[config.mk]
export PLATFORM = ihp-sg13g2
export DESIGN_NAME = shift_add_mult_ctrl
export DESIGN_NICKNAME = d
export VERILOG_FILES = /design/src/rtl/shift_add_mult_ctrl.sv
export SDC_FILE = /design/constraint.sdc
export NUM_CORES = 1
export LEC_CHECK = 0
export ABC_AREA = 1
export BUFFER_PORTS_ARGS = -buffer_cell sg13g2_buf_2
export CORE_MARGIN = 20
export CORE_UTILIZATION = 41
export CTS_CLUSTER_SIZE = 7
export DETAILED_ROUTE_END_ITERATION = 12
export PLACE_DENSITY = 0.71
export SYNTH_ARGS = -nofsm -noshare
export SYNTH_HDL_FRONTEND = slang
export SYNTH_SLANG_ARGS = --single-unit
[constraint.sdc]
create_clock -name clk -period 0.9 [get_ports clk]
set_input_delay 0 -clock clk [delete_from_list [all_inputs] [get_ports clk]]
set_output_delay 0 -clock clk [all_outputs]
set_load 0.02 [all_outputs]
[src/rtl/shift_add_mult_ctrl.sv]
// Sequencing controller for an iterative unsigned shift-add multiplier.
// One iteration per clock through a shared external 2*WIDTH-bit combinational adder.
module shift_add_mult_ctrl #(
    parameter int WIDTH      = 8,
    parameter bit EARLY_EXIT = 1'b0
) (
    input  logic                 clk,
    input  logic                 rst,
    input  logic                 start,
    input  logic [WIDTH-1:0]     a,
    input  logic [WIDTH-1:0]     b,
    output logic                 busy,
    output logic                 done,
    output logic [2*WIDTH-1:0]   product,
    output logic [2*WIDTH-1:0]   add_a,
    output logic [2*WIDTH-1:0]   add_b,
    input  logic [2*WIDTH-1:0]   add_sum
);

    localparam int CW = $clog2(WIDTH + 1);

    typedef enum logic [1:0] {S_IDLE, S_RUN, S_DONE} state_t;

    state_t               r_state;
    state_t               w_state_next;
    logic [2*WIDTH-1:0]   r_acc;
    logic [2*WIDTH-1:0]   r_mcand;
    logic [WIDTH-1:0]     r_mplier;
    logic [CW-1:0]        r_count;
    logic [2*WIDTH-1:0]   r_product;

    logic [2*WIDTH-1:0]   w_acc_step;
    logic [WIDTH-1:0]     w_mplier_step;
    logic [CW-1:0]        w_count_step;
    logic                 w_last;

    assign w_acc_step    = r_mplier[0] ? add_sum : r_acc;
    assign w_mplier_step = r_mplier >> 1;
    assign w_count_step  = CW'(r_count + 1'b1);
    // Early exit fires once no multiplier bits remain to contribute to the sum
    assign w_last        = (w_count_step == CW'(WIDTH)) ||
                           (EARLY_EXIT && (w_mplier_step == '0));

    always_ff @(posedge clk) begin
        if (rst) begin
            r_state <= S_IDLE;
        end else begin
            r_state <= w_state_next;
        end
    end

    always_comb begin
        w_state_next = r_state;
        case (r_state)
            S_IDLE:  if (start) w_state_next = S_RUN;
            S_RUN:   if (w_last) w_state_next = S_DONE;
            S_DONE:  w_state_next = S_IDLE;
            default: w_state_next = S_IDLE;
        endcase
    end

    always_comb begin
        busy  = (r_state != S_IDLE);
        done  = (r_state == S_DONE);
        add_a = '0;
        add_b = '0;
        if (r_state == S_RUN) begin
            add_a = r_acc;
            add_b = r_mcand;
        end
    end

    always_ff @(posedge clk) begin
        if (rst) begin
            r_acc     <= '0;
            r_mcand   <= '0;
            r_mplier  <= '0;
            r_count   <= '0;
            r_product <= '0;
        end else begin
            case (r_state)
                S_IDLE: begin
                    if (start) begin
                        r_acc    <= '0;
                        r_mcand  <= {{WIDTH{1'b0}}, a};
                        r_mplier <= b;
                        r_count  <= '0;
                    end
                end
                S_RUN: begin
                    r_acc    <= w_acc_step;
                    r_mcand  <= r_mcand << 1;
                    r_mplier <= w_mplier_step;
                    r_count  <= w_count_step;
                    if (w_last) r_product <= w_acc_step;
                end
                default: ;
            endcase
        end
    end

    assign product = r_product;

endmodule

==> results of run 1 <==
==> cell families (layout without fill, tap and decap cells) <==
logic type | Yosys count | in the layout
DFF | 62 | 62
other | 1 | 62
and+or+nand+nor | 186 | 186
AOI/OAI and AO/OA | 88 | 88
buffers and inverters | 34 | 235
==> state kept, by name, summed over array words and instances (netlist names) <==
register / flops
r_state: 2
product: 16
r_mplier: 8
r_mcand: 16
r_count: 4
r_acc: 16
==> where the power goes <==
group / internal [mW] / switching (mW) / total [mW]
Combinational: 0.474 / 0.366 / 0.840
Clock: 1.34 / 0.783 / 2.13
Sequential: 3.83 / 0.0384 / 3.87
==> layer usage <==
metal   vias to the layer above  global-route usage
Metal4                        0           0.0007421
Metal2                     1446              0.1978
Metal1                     1723                   -
Metal3                       74              0.1184
Metal5                        -                   0
==> per-stage QoR <==
stage / instance area, um^2 / hold slack [ns] / utilization / setup slack, ns
global placement: 7225 / 0.1782 / 0.5418 / -0.03605
finish: 9651 / 0.2264 / 0.7237 / -0.2216
global route: 9651 / 0.2303 / 0.7237 / -0.2878
detailed placement: 7225 / 0.1831 / 0.5418 / -0.06060
floorplan: 6156 / 0.1053 / - / -0.0007138
CTS: 8932 / 0.0006543 / 0.6698 / -0.1814
==> worst max-delay path, delay by kind of cell, from the launching register on <==
family,cells,cell delay [ns]
and+or+nand+nor,2,0.19
DFF,1,0.19
buffers and inverters,5,0.42
==> final cells by class <==
type	count	area share
Clock buffer	17	0.04061
Clock inverter	2	0.001128
Inverter	7	0.004700
Multi-Input combinational cell	274	0.2792
Sequential cell	62	0.3157
Tie cell	62	0.04663
Timing Repair Buffer	209	0.3121
==> cells in the final DEF (no fill, tap or decap), drive strengths merged <==
| cell | n |
|---|---|
| a22oi | 2 |
| o21ai | 17 |
| a21oi | 69 |
| inv | 9 |
| nor2b | 40 |
| tiehi | 62 |
| dfrbpq | 62 |
| nand3 | 19 |
| nand2 | 107 |
| buf | 192 |
| nor2 | 20 |
| dlygate4sd3 | 34 |
==> worst paths after layout <==
check | to | start | slack (ns)
setup / recovery | add_b[6] | r_state[1] | -0.22
hold / removal | r_mcand[2] | a[2] | 0.23
setup reg to reg | r_mcand[6] | r_state[1] | -0.22
hold reg to reg | r_state[0] | r_state[0] | 0.29
==> repair_timing <==
item                                   CTS  global route
hold buffers                            33             1
setup endpoints to repair               81            95
gates resized for setup                 91            91
endpoints found under the hold margin   56             1
setup buffers                           26            19
pin swaps                               10            20
==> results.py, run 1 <==
metrics = {
    "clock_network": {
        "cts_buffer_depth": 2,
        "cts-root-buf": "buf_4",
        "cts_tree": "done",
        "cts.sinks": 62,
        "numCtsBuffers": 17,
        "clk_latency_ns": 0.33,
        "clk_pin_slew_ns": 0.03,
        "h-tree-depth": 4,
    },
    "synthesis": {
        "synth-seq-cells": 62,
        "yosys.area_share.simple": 0.2633,
        "synth.distinct_cells": 18,
        "synth_comb_area_leader": "simple AND/OR/NAND/NOR gates",
        "syn_area_per_cell_um2": 15.40,
        "yosysTopAreaCell": "dfrbpq_1",
        "yosys_warnings": 1,
        "synth_mux_area_frac": 0,
        "synth.top_cells.by_area": "dfrbpq_1, nand2_1, a21oi_1",
        "synth_xor_area_frac": 0,
        "syn_inst": 371,
        "synth_compound_area_frac": 0.1499,
        "yosys.cell_count.top_type": "nand2_1",
        "yosysSeqAreaShare": 0.5316,
        "synthTopCellsByCount": "nand2_1, dfrbpq_1, a21oi_1",
        "ys.flop_type": "dfrbpq_1",
        "yosysTopAreaCellShare": 0.5316,
        "syn-cell-area_um2": 5714,
    },
    "finish": {
        "seq_area_um2": 3046,
        "area_delta_synth_final_pct": 68.91,
        "antenna_cells": 0,
        "drive_gt1_frac": 0.4250,
        "multi_input_area_um2": 2694,
        "nNetsFinal": 668,
        "fin_cells": 633,
        "fill_cells": 581,
    },
    "pwr": {
        "leakage_nw": 330.3,
        "p_total_mw": 6.835,
        "cellPowerDensity_nw_per_um2": 708.2,
        "vdd_ir_drop_max_mv": 14.79,
    },
    "sta": {
        "drv_fanout": 1,
        "worst_pin_slew_ns": 0.2269,
        "setup_viol": 78,
        "relSlewSlack": 0.9095,
        "setup_slack_ns": -0.2216,
        "timing.final.crit_share": 1.246,
        "clock_skew_ns": 0.004746,
        "layout_min_cycle_time_ns": 1.122,
        "slew_viol_final": 0,
        "rsz0062_at_grt": "true",
        "tns_ns": -8.994,
        "hold_viol_final": 0,
        "max_freq_ghz": 0.8916,
    },
    "setup_path": {
        "cp-start-kind": "register",
        "crit_chain": "inv_4 -> nand2_2 -> buf_8 -> buf_16 -> nor2b_2 -> buf_2 -> buf_8",
        "endpoint_kind": "primary output",
        "rr_worst_depth": 10,
        "crit_slowest_cell": "dfrbpq_2",
        "cp_max_fo": 5,
        "cpMostUsedCell": "buf_8",
        "arrival_ns": 1.12,
        "cpPeakStageDelay_ns": 0.19,
        "critical_path_class": "reg -> out",
        "worstPathRequired_ns": 0.90,
    },
    "route": {
        "wire_per_inst_um": 22.92,
        "drt_iter0_markers": 151,
        "dr_wl_metal4_um": 356,
        "metal2Wirelength_mm": 8.127,
        "dr.pass1.iters": 4,
        "top_layer": "Metal4",
        "drc": 0,
        "drt_wl_total_mm": 14.51,
        "ant_nets": 0,
        "wl_metal3_mm": 6.024,
        "vias_per_cell": 5.123,
        "vias": 3243,
    },
    "worst_hold_path": {
        "min_path_type": "in -> reg",
        "hold_path_depth": 4,
    },
    "die": {
        "start_util": 0.4284,
        "num_rows": 30,
        "die_x_um": 158.1,
        "dieHeight_um": 158.1,
        "tapCellCount": 0,
        "io_pins": 85,
        "die_area_um2": 24980,
        "fp.coreArea_um2": 13340,
    },
    "outcome": {
        "violations": "max-fanout violations, negative setup slack",
        "status": "complete, but fails checks",
    },
    "grt": {
        "grt_pass1_wl_mm": 21.29,
        "antenna_found_initial": 0,
        "grt_overflow": 0,
        "grt_max_degree": 17,
        "track_usage": 0.07694,
        "grt_pass1_vias": 3284,
    },
    "placed_design": {
        "io_buffers": 84,
        "dp_hpwl_mm": 9.914,
        "numPlacedInstances": 547,
        "gp_congestion": 0.5442,
    },
    "job": {
        "max-cap-violations": 0,
    },
}
Note: power is estimated with default switching activity, not from simulation.
==> run 2: changes to the inputs <==
--- a/config.mk
+++ b/config.mk
@@ -5,13 +5,15 @@
 export SDC_FILE = /design/constraint.sdc
 export NUM_CORES = 1
 export LEC_CHECK = 0
-export ABC_AREA = 1
 export BUFFER_PORTS_ARGS = -buffer_cell sg13g2_buf_2
+export CELL_PAD_IN_SITES_DETAIL_PLACEMENT = 1
+export CELL_PAD_IN_SITES_GLOBAL_PLACEMENT = 1
 export CORE_MARGIN = 20
-export CORE_UTILIZATION = 41
+export CORE_UTILIZATION = 38
 export CTS_CLUSTER_SIZE = 7
 export DETAILED_ROUTE_END_ITERATION = 12
-export PLACE_DENSITY = 0.71
+export GPL_ROUTABILITY_DRIVEN = 1
+export PLACE_DENSITY = 0.82
 export SYNTH_ARGS = -nofsm -noshare
 export SYNTH_HDL_FRONTEND = slang
 export SYNTH_SLANG_ARGS = --single-unit
==> run 2 against run 1 <==
- the flow still finishes with violations (max-fanout violations, negative setup slack)
- power rose by 3.8%
- area after synthesis fell by 0.29%
- setup slack got worse by 0.073 ns
- critical path type is now reg -> reg
- non-clock buffer count rose by 14
- flip-flop and latch count did not move
- final cell count rose by 0.95%
- first-iteration DRC count rose by 110%
- critical path depth did not move
- synthesized cell count fell by 2.2%
==> results.py, run 2 <==
metrics = {
    "pwr": {
        "pwr-share-clk": 0.320,
        "cellPowerDensity_nw_per_um2": 705.6,
        "switching_share": 0.1993,
        "pwr-share-comb": 0.136,
        "p_total_mw": 7.094,
        "pwr-share-seq": 0.544,
        "switching_power_mw": 1.414,
        "p_int_mw": 5.680,
        "leakage_nw": 290.6,
        "vdd_ir_drop_max_mv": 16.21,
    },
    "synthesis": {
        "yosysTopAreaCellShare": 0.5331,
        "yosysTopAreaCell": "dfrbpq_1",
        "syn_inst": 363,
        "synth.distinct_cells": 24,
        "synth-seq-cells": 62,
        "synth.top_cells.by_area": "dfrbpq_1, nor2_1, o21ai_1",
        "yosysSeqAreaShare": 0.5331,
        "synthTopCellsByCount": "nor2_1, dfrbpq_1, nand2_1",
        "yosys.cell_count.top_type": "nor2_1",
        "yosys_warnings": 1,
        "syn_area_per_cell_um2": 15.69,
        "ys.flop_type": "dfrbpq_1",
        "syn-cell-area_um2": 5697,
    },
    "worst_hold_path": {
        "min_path_type": "in -> reg",
        "hold_path_depth": 5,
        "worstHoldStart": "start",
    },
    "die": {
        "num_rows": 31,
        "start_util": 0.3988,
        "die_area_um2": 26390,
        "tapCellCount": 0,
        "fp.coreArea_um2": 14290,
        "die_x_um": 162.4,
        "io_pins": 85,
        "dieHeight_um": 162.4,
    },
    "sta": {
        "slew_viol_final": 0,
        "layout_min_cycle_time_ns": 1.194,
        "max_freq_ghz": 0.8372,
        "drv_fanout": 1,
        "timing.final.crit_share": 1.327,
        "setup_viol": 96,
        "tns_ns": -19.46,
        "relSlewSlack": 0.8911,
        "worst_pin_slew_ns": 0.2731,
        "hold_viol_final": 0,
        "clock_skew_ns": 0.003092,
        "rsz0062_at_grt": "true",
        "setup_slack_ns": -0.2944,
    },
    "finish": {
        "drive_gt1_frac": 0.4241,
        "fin_cells": 639,
        "layout_commonest_cell": "buf_2",
        "layout_common_cells": "buf_2, buf_8, tiehi",
        "nNetsFinal": 674,
        "area_delta_synth_final_pct": 76.47,
        "antenna_cells": 0,
        "finalInstanceArea_um2": 10050,
    },
    "placed_design": {
        "numPlacedInstances": 549,
        "pre_cts_ws_ns": -0.1150,
        "gp_congestion": 0.5226,
        "io_buffers": 84,
        "dpl_cell_area_um2": 7381,
        "dp_hpwl_mm": 11.08,
    },
    "clock_network": {
        "cts_buffer_depth": 2,
        "cts.sinks": 62,
        "cts_tree": "done",
        "clk_pin_slew_ns": 0.04,
        "h-tree-depth": 4,
        "numCtsBuffers": 17,
        "cts-root-buf": "buf_4",
        "clk_latency_ns": 0.34,
    },
    "grt": {
        "track_usage": 0.09543,
        "grt_pass1_vias": 3695,
        "grt_pass1_wl_mm": 27.45,
        "antenna_found_initial": 0,
        "grt_overflow": 0,
        "grt_max_degree": 17,
    },
    "setup_path": {
        "cp-start-kind": "register",
        "rr_worst_depth": 7,
        "worstPathRequired_ns": 1.08,
        "r2r-start": "r_state[1]",
        "critical_path_class": "reg -> reg",
        "endpoint_kind": "register",
        "cp_max_fo": 8,
        "cp-startpoint": "r_state[1]",
        "arrival_ns": 1.37,
        "r2r_slack_ns": -0.29,
    },
    "route": {
        "drt_iter0_markers": 315,
        "vias": 3776,
        "drt_wl_total_mm": 22.14,
        "drc": 0,
        "vias_per_cell": 5.909,
        "dr.pass1.iters": 5,
        "wire_per_inst_um": 34.65,
        "ant_nets": 0,
    },
    "outcome": {
        "status": "complete, but fails checks",
        "violations": "max-fanout violations, negative setup slack",
    },
    "job": {
        "max-cap-violations": 0,
    },
}
run 2: layout make-up:
type	count	area [um^2]
repair buffers	223	3422
multi-input cells	245	2584
flip-flops and latches	62	3041
inverters	28	154.2
fillers	893	4233
tie cells	62	450.0
clock buffers	17	391.9
clock inverters	2	10.89
run 2: what timing repair did:
| item | 4_1_cts | 5_1_grt |
|---|---|---|
| endpoints found under the hold margin | 48 | 0 |
| hold buffers | 33 | 0 |
| pin swaps | 39 | 28 |
| setup endpoints to repair | 86 | 96 |
| setup buffers | 21 | 23 |
| resized for setup | 124 | 70 |
run 2: critical path: stages (launching register included):
cell and delay, ns:
dfrbpq_2 0.21, nand2b_2 0.16, buf_8 0.11, buf_8 0.07, nor3_2 0.14, buf_8 0.15, nor2_2 0.04, nor3_1 0.15
run 2: final timing paths:
path                              endpoint
worst max-delay path            product[4]
worst min-delay path            r_mcand[0]
worst max register to register  product[4]
worst min register to register  product[2]
run 2: through the flow:
step | hold WS, ns | util
after floorplan | 0.08867 | -
after global placement | 0.1663 | 0.5166
after detailed placement | 0.1720 | 0.5166
after CTS | 0.05993 | 0.6458
after global routing | 0.1474 | 0.7037
final | 0.1384 | 0.7037
run 2: power by group through the flow:
stage	Clock [mW]	Combinational, mW	Sequential (mW)
after detailed placement	0	0.508	3.89
after floorplan	0	0.285	3.88
after global routing	2.38	1.02	3.86
final	2.27	0.963	3.86
after global placement	0	0.489	3.88
after CTS	2.18	0.705	3.85
run 2: logic make-up (layout without fill, tap and decap cells):
group / Yosys count / after routing / synth area share
multiplexers: 6 / 6 / 0.01911
other: 1 / 62 / 0.001274
AO/OA/AOI/OAI: 71 / 71 / 0.1239
buffers and inverters: 55 / 270 / 0.07612
AND/OR/NAND/NOR: 168 / 168 / 0.2465
flip-flops: 62 / 62 / 0.5331
run 2: layer usage:
layer | global-route usage | routed length (um) | up-vias
Metal5 | 0 | 53 | -
Metal1 | - | - | 1720
Metal3 | 0.1285 | 7935 | 170
Metal2 | 0.2697 | 12840 | 1880
Metal4 | 0.001217 | 1316 | 6
==> run 3: changes to the inputs <==
--- a/config.mk
+++ b/config.mk
@@ -14,6 +14,7 @@
 export DETAILED_ROUTE_END_ITERATION = 12
 export GPL_ROUTABILITY_DRIVEN = 1
 export PLACE_DENSITY = 0.82
+export SETUP_SLACK_MARGIN = 0.02
 export SYNTH_ARGS = -nofsm -noshare
 export SYNTH_HDL_FRONTEND = slang
 export SYNTH_SLANG_ARGS = --single-unit
==> run 3 against run 2 <==
- clock power about the same
- critical endpoint is now add_b[10]
- the run still ends with max-fanout violations, negative setup slack unresolved
- count of clock-buffer cells in the layout unchanged
- maximum frequency decreased by 3.6%
- combinational power decreased by 1%
- clock skew increased by 0.0076 ns
- largest cell class unchanged
- sequential power about the same
- die area unchanged
- worst hold slack improved by 0.031 ns
- largest power group unchanged
- design area decreased by 1.1%
- power decreased by 0.41%
- critical path depth unchanged
- final cell count decreased by 0.31%
==> results.py, run 3 (synthesis gave the netlist of run 2 again) <==
metrics = {
    "outcome": {
        "status": "complete, but fails checks",
        "violations": "max-fanout violations, negative setup slack",
    },
    "route": {
        "drc": 0,
        "dr.pass1.iters": 4,
        "drt_iter0_markers": 384,
        "metal2Wirelength_mm": 12.85,
        "drt_wl_total_mm": 23.91,
        "vias": 3885,
        "ant_nets": 0,
        "dr_wl_metal4_mm": 2.407,
        "wl_metal3_mm": 8.653,
        "wire_per_inst_um": 37.53,
        "vias_per_cell": 6.099,
    },
    "worst_hold_path": {
        "min_path_type": "in -> reg",
        "worstHoldStart": "start",
        "holdPathEnd": "r_mcand[0]",
        "hold_path_depth": 5,
    },
    "sta": {
        "relSlewSlack": 0.8844,
        "layout_min_cycle_time_ns": 1.239,
        "rsz0062_at_grt": "true",
        "slew_viol_final": 0,
        "max_freq_ghz": 0.8071,
        "drv_fanout": 1,
        "setup_viol": 96,
        "setup_slack_ns": -0.3390,
        "worst_pin_slew_ns": 0.2899,
        "hold_viol_final": 0,
        "whs_ns": 0.1692,
        "timing.final.crit_share": 1.377,
        "clock_skew_ns": 0.01072,
    },
    "setup_path": {
        "cpMostUsedCell": "buf_8",
        "critical_path_class": "reg -> out",
        "r2r-start": "r_state[0]",
        "timing.rr.end": "r_mplier[4]",
        "worstPathRequired_ns": 0.90,
        "arrival_ns": 1.24,
        "rr_worst_depth": 9,
        "endpoint_kind": "primary output",
        "crit_slowest_cell": "dfrbpq_2",
        "crit_chain": "buf_8 -> nor2b_2 -> buf_8 -> buf_8 -> and2_2 -> buf_2 -> buf_8",
        "cpPeakStageDelay_ns": 0.22,
        "r2r_slack_ns": -0.33,
        "cp_max_fo": 7,
        "cp-start-kind": "register",
        "critPathTopFamily": "buffers and inverters",
        "worst-path-buf-inv": 5,
    },
    "finish": {
        "nNetsFinal": 672,
        "layout_common_cells": "buf_2, buf_8, tiehi",
        "antenna_cells": 0,
        "fill_cells": 886,
        "drive_gt1_frac": 0.4553,
        "seq_area_um2": 3041,
        "final_util": 0.6957,
        "multi_input_area_um2": 2616,
        "layout_commonest_cell": "buf_2",
        "area_delta_synth_final_pct": 74.46,
        "finalInstanceArea_um2": 9939,
    },
    "grt": {
        "grt_pass1_wl_mm": 30.06,
        "track_usage": 0.1045,
        "grt_pass1_vias": 3848,
        "grt_max_degree": 17,
        "grt_overflow": 0,
        "antenna_found_initial": 0,
    },
    "pwr": {
        "p_total_mw": 7.064,
        "cellPowerDensity_nw_per_um2": 710.7,
        "leakage_nw": 298.4,
        "vdd_ir_drop_max_mv": 21.54,
    },
    "placed_design": {
        "gp_congestion": 0.5316,
        "dp_hpwl_mm": 10.85,
        "dpl_cell_area_um2": 7216,
        "pre_cts_ws_ns": -0.1357,
        "io_buffers": 84,
    },
    "clock_network": {
        "h-tree-depth": 4,
        "cts.sinks": 62,
        "cts_buffer_depth": 2,
        "clk_pin_slew_ns": 0.04,
        "clk_latency_ns": 0.34,
        "cts_tree": "done",
        "numCtsBuffers": 17,
        "cts-root-buf": "buf_4",
    },
    "die": {
        "die_x_um": 162.4,
        "fp.coreArea_um2": 14290,
        "start_util": 0.3988,
        "dieHeight_um": 162.4,
        "tapCellCount": 0,
        "io_pins": 85,
        "num_rows": 31,
        "die_area_um2": 26390,
    },
    "job": {
        "max-cap-violations": 0,
    },
}
==> run 3: cell count changes in the layout (fill, tap and decap cells not counted), sizes merged <==
| cell | change |
|---|---|
| buf | -2 |
==> run 3: where the power goes <==
part / internal [mW] / switching (mW)
Sequential: 3.82 / 0.0399
Combinational: 0.476 / 0.477
Clock: 1.34 / 0.904
Total: 5.64 / 1.42
==> run 3: worst max-delay path by stage <==
stage,start,to,depth (start not counted)
floorplan,r_state[1],product[5],7
finish,r_state[0],add_b[10],7
global placement,r_state[1],r_acc[8],6
CTS,r_state[0],add_b[0],7
detailed placement,r_state[0],r_mplier[3],5
global route,r_state[0],add_b[10],7
==> run 3: cell type report <==
class,count,share of cell area
clock inverters,2,0.001095
inverters,28,0.01552
tie cells,62,0.04527
clock buffers,17,0.03943
repair buffers,221,0.3295
flip-flops and latches,62,0.3060
multi-input cells,245,0.2632
==> run 3: repair_timing <==
action,in CTS,in global routing
hold buffers,33,0
gates resized for setup,143,68
endpoints found under the hold margin,48,0
pin swaps,56,25
setup endpoints to repair,95,96
setup buffers,30,16
==> run 3: worst register-to-register path, delay by kind of cell (launching register included) <==
kind | cells | stage delay (ns)
buf+inv | 6 | 0.47
compound gates | 2 | 0.24
flops | 1 | 0.22
simple gates | 1 | 0.12
==> run 3: metrics by stage <==
stage	instances	setup TNS, ns
after floorplan	424	-0.9448
after global placement	544	-1.091
after detailed placement	544	-3.346
after CTS	626	-11.56
after global routing	637	-25.99
final	637	-22.35
==> run 3: routing by layer <==
layer,GRT usage,vias up,part of all wire
Metal1,-,1719,-
Metal2,0.2998,1900,0.54
Metal3,0.1362,264,0.36
Metal4,0.002782,2,0.10
Metal5,0,-,0.000084
